===== config.mk =====
export PLATFORM = asap7
export DESIGN_NAME = data_mem_responder
export DESIGN_NICKNAME = d
export VERILOG_FILES = /design/src/rtl/data_mem_responder_pkg.sv /design/src/rtl/mmio_timer.sv /design/src/rtl/data_mem_responder.sv
export SDC_FILE = /design/constraint.sdc
export NUM_CORES = 2
export LEC_CHECK = 0
export BUFFER_PORTS_ARGS = -buffer_cell BUFx4_ASAP7_75t_R
export CAP_MARGIN = 10
export CORE_MARGIN = 0.5
export CORE_UTILIZATION = 55
export CORNER = BC
export CTS_CLUSTER_SIZE = 24
export DETAILED_ROUTE_END_ITERATION = 16
export PLACE_DENSITY = 0.76
export SYNTH_ARGS = -nofsm -noshare
export SYNTH_HDL_FRONTEND = slang
export SYNTH_SLANG_ARGS = --single-unit

===== constraint.sdc =====
# times in ps, capacitances in fF
create_clock -name clk -period 340 [get_ports clk]
set_input_delay 68 -clock clk [delete_from_list [all_inputs] [get_ports clk]]
set_output_delay 68 -clock clk [all_outputs]
set_load 1 [all_outputs]

===== src/rtl/data_mem_responder_pkg.sv =====
// Shared register map for the data-memory responder: MMIO offsets and timer bit
// positions as macros, plus the typed view of them used by the RTL.
`ifndef DATA_MEM_RESPONDER_DEFINES
`define DATA_MEM_RESPONDER_DEFINES
`define MMIO_OFF_GPIO_OUT   4'd0
`define MMIO_OFF_GPIO_IN    4'd1
`define MMIO_OFF_TMR_CNT    4'd2
`define MMIO_OFF_TMR_CMP    4'd3
`define MMIO_OFF_TMR_STAT   4'd4
`define MMIO_OFF_TMR_CTRL   4'd5
`define TMR_STAT_MATCH_BIT  0
`define TMR_CTRL_EN_BIT     0
`define TMR_CTRL_PRESC_LSB  4
`define TMR_CTRL_PRESC_MSB  7
`endif

package data_mem_responder_pkg;

    typedef enum logic [3:0] {
        REG_GPIO_OUT  = `MMIO_OFF_GPIO_OUT,
        REG_GPIO_IN   = `MMIO_OFF_GPIO_IN,
        REG_TMR_CNT   = `MMIO_OFF_TMR_CNT,
        REG_TMR_CMP   = `MMIO_OFF_TMR_CMP,
        REG_TMR_STAT  = `MMIO_OFF_TMR_STAT,
        REG_TMR_CTRL  = `MMIO_OFF_TMR_CTRL
    } mmio_reg_e;

    localparam int PRESC_WIDTH = `TMR_CTRL_PRESC_MSB - `TMR_CTRL_PRESC_LSB + 1;

    // The MMIO window occupies the top 16 addresses of the data space.
    function automatic int mmio_base(input int addr_width);
        return (1 << addr_width) - 16;
    endfunction

endpackage


===== src/rtl/mmio_timer.sv =====
// Prescaled up-counter with compare-match flag; the flag doubles as the level IRQ.
module mmio_timer
    import data_mem_responder_pkg::*;
#(
    parameter int DATA_WIDTH = 8
) (
    input  logic                  clk,
    input  logic                  arst,
    input  logic                  cmp_we,
    input  logic                  stat_we,
    input  logic                  ctrl_we,
    input  logic [DATA_WIDTH-1:0] wdata,
    output logic [DATA_WIDTH-1:0] cnt,
    output logic [DATA_WIDTH-1:0] cmp,
    output logic [DATA_WIDTH-1:0] stat,
    output logic [DATA_WIDTH-1:0] ctrl,
    output logic                  irq
);

    logic [DATA_WIDTH-1:0]  cnt_reg;
    logic [DATA_WIDTH-1:0]  cmp_reg;
    logic [DATA_WIDTH-1:0]  ctrl_reg;
    logic [PRESC_WIDTH-1:0] presc_reg;
    logic                   match_reg;
    logic [DATA_WIDTH-1:0]  cnt_next;
    logic                   enable;
    logic                   tick;
    logic                   match;

    assign enable   = ctrl_reg[`TMR_CTRL_EN_BIT];
    assign tick     = enable && (presc_reg == ctrl_reg[`TMR_CTRL_PRESC_MSB:`TMR_CTRL_PRESC_LSB]);
    assign cnt_next = cnt_reg + DATA_WIDTH'(1);
    // Match is judged against the compare value in force before this edge,
    // so rewriting CMP never raises the flag by itself.
    assign match    = tick && (cnt_next == cmp_reg);

    always_ff @(posedge clk or posedge arst) begin
        if (arst) begin
            cnt_reg   <= '0;
            cmp_reg   <= '1;
            ctrl_reg  <= '0;
            presc_reg <= '0;
            match_reg <= 1'b0;
        end else begin
            if (tick) begin
                cnt_reg <= cnt_next;
            end
            if (enable) begin
                presc_reg <= tick ? '0 : presc_reg + PRESC_WIDTH'(1);
            end
            if (ctrl_we) begin
                ctrl_reg <= wdata;
                if (!wdata[`TMR_CTRL_EN_BIT]) begin
                    presc_reg <= '0;
                end
            end
            if (cmp_we) begin
                cmp_reg <= wdata;
            end
            // Later assignment wins: a match on the same edge beats the W1C.
            if (stat_we && wdata[`TMR_STAT_MATCH_BIT]) begin
                match_reg <= 1'b0;
            end
            if (match) begin
                match_reg <= 1'b1;
            end
        end
    end

    always_comb begin
        stat = '0;
        stat[`TMR_STAT_MATCH_BIT] = match_reg;
    end

    assign cnt  = cnt_reg;
    assign cmp  = cmp_reg;
    assign ctrl = ctrl_reg;
    assign irq  = match_reg;

endmodule


===== src/rtl/data_mem_responder.sv =====
// Data-memory responder: RAM below MMIO_BASE, GPIO and (with MMIO_TIMER_EN defined)
// a prescaled timer in the top 16 addresses. Reads are zero-wait combinational.
module data_mem_responder
    import data_mem_responder_pkg::*;
#(
    parameter int MEM_ADDR_WIDTH = 8,
    parameter int MEM_DATA_WIDTH = 8
) (
    input  logic                      clk,
    input  logic                      arst,
    input  logic [MEM_ADDR_WIDTH-1:0] mem_addr,
    input  logic [MEM_DATA_WIDTH-1:0] mem_data_i,
    input  logic                      mem_WE,
    output logic [MEM_DATA_WIDTH-1:0] mem_data_o,
    input  logic [MEM_DATA_WIDTH-1:0] gpio_in,
    output logic [MEM_DATA_WIDTH-1:0] gpio_out,
    output logic                      timer_irq
);

    localparam int MMIO_BASE = mmio_base(MEM_ADDR_WIDTH);

    logic [MEM_DATA_WIDTH-1:0] ram [0:MMIO_BASE-1];
    logic [MEM_DATA_WIDTH-1:0] gpio_out_reg;
    logic [MEM_DATA_WIDTH-1:0] gpio_sync1_reg;
    logic [MEM_DATA_WIDTH-1:0] gpio_sync2_reg;
    logic                      is_mmio;
    logic                      mmio_we;
    mmio_reg_e                 mmio_reg;

    // Address is in the MMIO window exactly when all bits above the offset are set.
    assign is_mmio  = &mem_addr[MEM_ADDR_WIDTH-1:4];
    assign mmio_reg = mmio_reg_e'(mem_addr[3:0]);
    assign mmio_we  = mem_WE && is_mmio;

    // RAM is never cleared, but a write coinciding with reset is dropped.
    always_ff @(posedge clk) begin
        if (mem_WE && !is_mmio && !arst) begin
            ram[mem_addr] <= mem_data_i;
        end
    end

    always_ff @(posedge clk or posedge arst) begin
        if (arst) begin
            gpio_out_reg   <= '0;
            gpio_sync1_reg <= '0;
            gpio_sync2_reg <= '0;
        end else begin
            gpio_sync1_reg <= gpio_in;
            gpio_sync2_reg <= gpio_sync1_reg;
            if (mmio_we && mmio_reg == REG_GPIO_OUT) begin
                gpio_out_reg <= mem_data_i;
            end
        end
    end

    assign gpio_out = gpio_out_reg;

`ifdef MMIO_TIMER_EN
    logic [MEM_DATA_WIDTH-1:0] tmr_cnt;
    logic [MEM_DATA_WIDTH-1:0] tmr_cmp;
    logic [MEM_DATA_WIDTH-1:0] tmr_stat;
    logic [MEM_DATA_WIDTH-1:0] tmr_ctrl;

    mmio_timer #(
        .DATA_WIDTH (MEM_DATA_WIDTH)
    ) u_timer (
        .clk     (clk),
        .arst    (arst),
        .cmp_we  (mmio_we && mmio_reg == REG_TMR_CMP),
        .stat_we (mmio_we && mmio_reg == REG_TMR_STAT),
        .ctrl_we (mmio_we && mmio_reg == REG_TMR_CTRL),
        .wdata   (mem_data_i),
        .cnt     (tmr_cnt),
        .cmp     (tmr_cmp),
        .stat    (tmr_stat),
        .ctrl    (tmr_ctrl),
        .irq     (timer_irq)
    );
`else
    assign timer_irq = 1'b0;
`endif

    always_comb begin
        mem_data_o = '0;
        if (!is_mmio) begin
            mem_data_o = ram[mem_addr];
        end else begin
            case (mmio_reg)
                REG_GPIO_OUT: mem_data_o = gpio_out_reg;
                REG_GPIO_IN:  mem_data_o = gpio_sync2_reg;
`ifdef MMIO_TIMER_EN
                REG_TMR_CNT:  mem_data_o = tmr_cnt;
                REG_TMR_CMP:  mem_data_o = tmr_cmp;
                REG_TMR_STAT: mem_data_o = tmr_stat;
                REG_TMR_CTRL: mem_data_o = tmr_ctrl;
`endif
                default:      mem_data_o = '0;
            endcase
        end
    end

endmodule


-- Yosys cells after proc, flatten, opt, wreduce, memory -nomap -nowiden
Memory sizes are Yosys's and may differ from the RTL's.
Index checks and enable logic that the tools add are counted.
- output and inout port bits: 17
- logic and storage cells: 17
- bits in registers: 24
- input bits: 27
- memories kept: 1
- RAM bits: 1920
- memories (name ; depth ; width ; rd ports ; clocked after Yosys merged registers in ; write ports ; line ; source):
    ram ; 240 ; 8 ; 1 ; 0 ; 1 ; data_mem_responder.sv:22 ; logic [MEM_DATA_WIDTH-1:0] ram [0:MMIO_BASE-1];
- eq/ne operators: 1
- muxes and demuxes: 4
- reduce and logical (&&, ||, !) cells: 8
- operators by type and width (cell ; count):
    8-bit case mux with 2 select lines ; 1
    8-bit two-way mux ; 1
    4-bit by 1-bit == test with 1-bit output, second input constant ; 1
    1-bit logical AND ; 4
    4-bit logical NOT ; 1
    4-bit AND reduction ; 1
    1-bit logical NOT ; 2
    1-bit two-way mux ; 2

-- Longest topological paths before layout
- depth in word-level cells: 6
- gate-level depth with buffers: 12
- depth with buffers taken out: 8

-- Worst setup path after synthesis
OpenSTA, ideal clock, no wires.
- kind: in2out
- start point: input port mem_addr[1]
- end point: output port mem_data_o[4]
- setup slack: -6.9 ps
- arrival time: 278.9 ps
- path buffers: 5
- cell stages on the path: 10
- data required time: 272.0 ps
- path through: BUFx6f BUFx12f BUFx6f BUFx2 BUFx3 OA211x2 OA211x2 OR5x1 OR5x1 OA31x2
- cells in the longest elaborated chain, start to end: 3
- elaborated cells on any way between the ends: 5
- classes of those cells: eq/ne (1); mux (2); reduce/logical (1); memory (1)
- ends and longest elaborated chain (what ; line ; source):
    start, declared ; data_mem_responder.sv:11 ; input logic [MEM_ADDR_WIDTH-1:0] mem_addr,
    parallel branches: the longest is 2 deep, another holds memory read 240 x 8 bit ; - ;
    8-bit two-way mux (*) ; data_mem_responder.sv:85 ; if (!is_mmio) begin
    end, declared ; data_mem_responder.sv:14 ; output logic [MEM_DATA_WIDTH-1:0] mem_data_o,
Every way passes the cells marked *.

-- Worst setup path in the final report
- start point: input port mem_addr[1]
- end point: output port mem_data_o[1]
The elaborated chain is that of the path after synthesis.

==> key figures <==
Timing
  – Least-Margin Pin Slew: a little under 200 ps
  – Final min period: 413 ps
  – Fin Setup TNS: -532 ps
  – Hold WS: 16.7 ps
  – Clk_skew: 3.58 ps
  – Final period util: 1.21
  – Max Freq: 2.42 GHz
  – Final Worst Setup Slack: -72.6 ps
  – Max-slew violations: 0
  – Final Hold Fails: 0
  – Finish-stage setup viols: 8
  – RSZ-0062 raised after global routing: yes
  – Worst slew margin: 0.387

Synth
  – Yosys warning total: 1
  – Adder-cell area share of the yosys netlist: 0
  – Synthesized area: 0.00132 mm^2
  – Synth async-reset ratio: 0.0123
  – Yosys top cell by area: DFFHQNx1
  – Largest family of logic cells by synthesized area: compound AO/OA/AOI/OAI gates
  – Commonest cells in the netlist: DFFHQNx1 (1,920), NAND2x1 (1,659), AO21x1 (1,393)
  – Post-synthesis compound-gate area fraction: 0.285
  – Seq/Total Area, Yosys: 0.430
  – Top cells by area, synth: DFFHQNx1 (42%), NAND2x1 (11%), AO21x1 (9.2%)
  – Synth cell types: 35
  – Synthesized area per cell: 0.126 um^2
  – Most frequent cell after synthesis: DFFHQNx1
  – Ys flop type: DFFHQNx1
  – Post-Synthesis Cells: 10,500
  – Area share of and/or/nand/nor cells after synthesis: 0.198
  – Synth top area share: 0.423
  – Xor/xnor share of the synthesized area: 0
  – Flop and latch count out of synthesis: 1,944

Layout
  – Post-layout instance area: 0.00142 mm^2
  – Max FFs per register: 1,920
  – Final Core Density: 0.594
  – Layout cell share with drive strength beyond 1: 0.313
  – Fin nets: 10,600
  – Area growth syn-to-layout: 7.50%
  – Antenna fix cells: 0
  – Fin cells: between 10,000 and 15,000
  – Reg with most FFs: ram

Route
  – Total number of vias: 94,900
  – Routed M2 length: 11.3 mm
  – Antenna Nets Post-Route: 0
  – Drt wl/cell: 2.97 um
  – M3 WL: between 15 and 20 mm
  – Routed wl M4: 4.74 mm
  – Vias/cell: 8.58
  – Remaining DRCs: 0
  – First-pass DRT Iterations: 5
  – Initial DRC count: a little under 3,000
  – Final wirelength: 32.8 mm

Critical path
  – Crit path arrival time: roughly 340 ps
  – Crit path capture type: primary output
  – Critical path class: primary input to primary output
  – Worst path required time: 272 ps
  – Startpoint types: primary input
  – Crit Path Max Fanout: 15

Floorplanning
  – Core region area: between 0.002 and 0.0025 mm^2
  – Die Area: 0.00250 mm^2
  – Die Ht: approximately 50 um
  – Die width: between 50 and 60 um
  – Ports: 44
  – Initial Util: 0.553
  – Row Count: between 150 and 200

Job
  – Max-Cap Viols: 0

Power
  – Worst VDD drop: 0.0122 V
  – PwrDens: 13,800 mW/mm^2
  – Lkg Pwr: 995 nW
  – Total power: roughly 20 mW

Clock network
  – Worst-path clk slew: 17 ps
  – Clock sinks: 1,944
  – Worst skew pair latency: 85 ps
  – Worst-case clock buffer depth: 3
  – H-tree levels: 3
  – Clock buffer count from CTS: 98
  – CTS tree: done
  – Root buf cell: BUFx16f

Worst hold path
  – Worst min path class: primary input to register

Placement
  – Dpl cell area: 0.00134 mm^2
  – Port buffer count: 42
  – Post-DP HPWL: 22.1 mm
  – Setup WS pre-CTS: -81.4 ps
  – Placed insts: 10,800
  – GPL Wtd Cong: 0.613

Run status
  – Failing checks: negative setup slack
  – Status: finished, violations left

Global routing
  – GRT Util Overall: 0.152
  – Vias in the first global route: 82,400
  – Overflow after GRT: 0
  – First-pass GRT wire length: 48.0 mm
  – Pin count of the biggest net entering global routing: 57
## where the power goes
group          total (mW)  internal, mW  switching (mW)
Clock                7.72          4.59            3.13
Sequential           9.44          9.20           0.243
Combinational        2.41          1.25            1.16
## worst max-delay path: stages
cell and delay [ps]:
BUFx16f 12, BUFx12f 19, BUFx12f 17, BUFx12f 14
BUFx12f 17, NAND2x1 7, OA211x2 26, OA33x2 34
AND5x2 27, AO22x1 20, AO21x1 16, OR2x2 18
BUFx4 19
## logic make-up after synthesis
| family | Yosys count |
|---|---|
| buffers and inverters | 1947 |
| other | 2 |
| AOI/OAI and AO/OA | 3666 |
| and+or+nand+nor | 2955 |
| DFF | 1944 |
## cells in the final DEF (no fill, tap or decap), types with 16 or more instances in the layout
cell type    count
AND2x2         116
AND2x4          19
AND3x1          56
AND4x1          16
AO21x1        1387
AO33x2          17
AOI21x1        112
BUFx12f         58
BUFx2           41
BUFx24          99
BUFx3          439
BUFx4           42
BUFx4f          43
BUFx6f         235
DFFASRHQNx1     24
DFFHQNx1      1920
INVx1         1008
NAND2x1       1653
NOR2x1         883
OA211x2        920
OA21x2        1063
OA33x2         129
OR3x1           98
OR4x1           58
TIEHIx1         24
## routing by layer
| metal | vias up | part of all wire | track usage |
|---|---|---|---|
| M1 | 35200 | - | - |
| M2 | 52200 | 0.34 | 0.361 |
| M3 | 6953 | 0.49 | 0.313 |
| M4 | 541 | 0.14 | 0.0434 |
| M5 | 20 | 0.026 | 0.0257 |
| M6 | 4 | 0.00061 | 0 |
| M7 | - | 0.000061 | 0 |
## timing repair
action / in CTS / in global routing
resized for setup: 178 / 26
setup endpoints to repair: 8 / 8
pin swaps: 55 / 22
hold buffers: 27 / 0
endpoints found under the hold margin: 33 / 0
setup buffers: 48 / 9
gates cloned: 27 / 7
## final timing paths
path / depth (start not counted) / end / slack, ps / startpoint
max: 13 / mem_data_o[1] / -73 / mem_addr[1]
min: 4 / gpio_sync1_reg[6] / 17 / gpio_in[6]
max reg2reg: 2 / gpio_out[7] / 250 / gpio_out[7]
min reg2reg: 1 / gpio_sync2_reg[4] / 23 / gpio_sync1_reg[4]
max in group asynchronous: 5 / gpio_out[5] / 286 / arst
min in group asynchronous: 5 / gpio_sync1_reg[5] / 31 / arst
## final cells by class
| type | count | area, um^2 |
|---|---|---|
| Clock buffer | 152 | 52.0 |
| Clock inverter | 21 | 2.52 |
| Fill cell | 11300 | 972 |
| Inverter | 1014 | 44.7 |
| Multi-Input combinational cell | 6621 | 640 |
| Sequential cell | 1944 | 569 |
| Tap cell | 453 | 13.2 |
| Tie cell | 25 | 1.09 |
| Timing Repair Buffer | 836 | 99.7 |
Power figures use the tool's default switching activity.
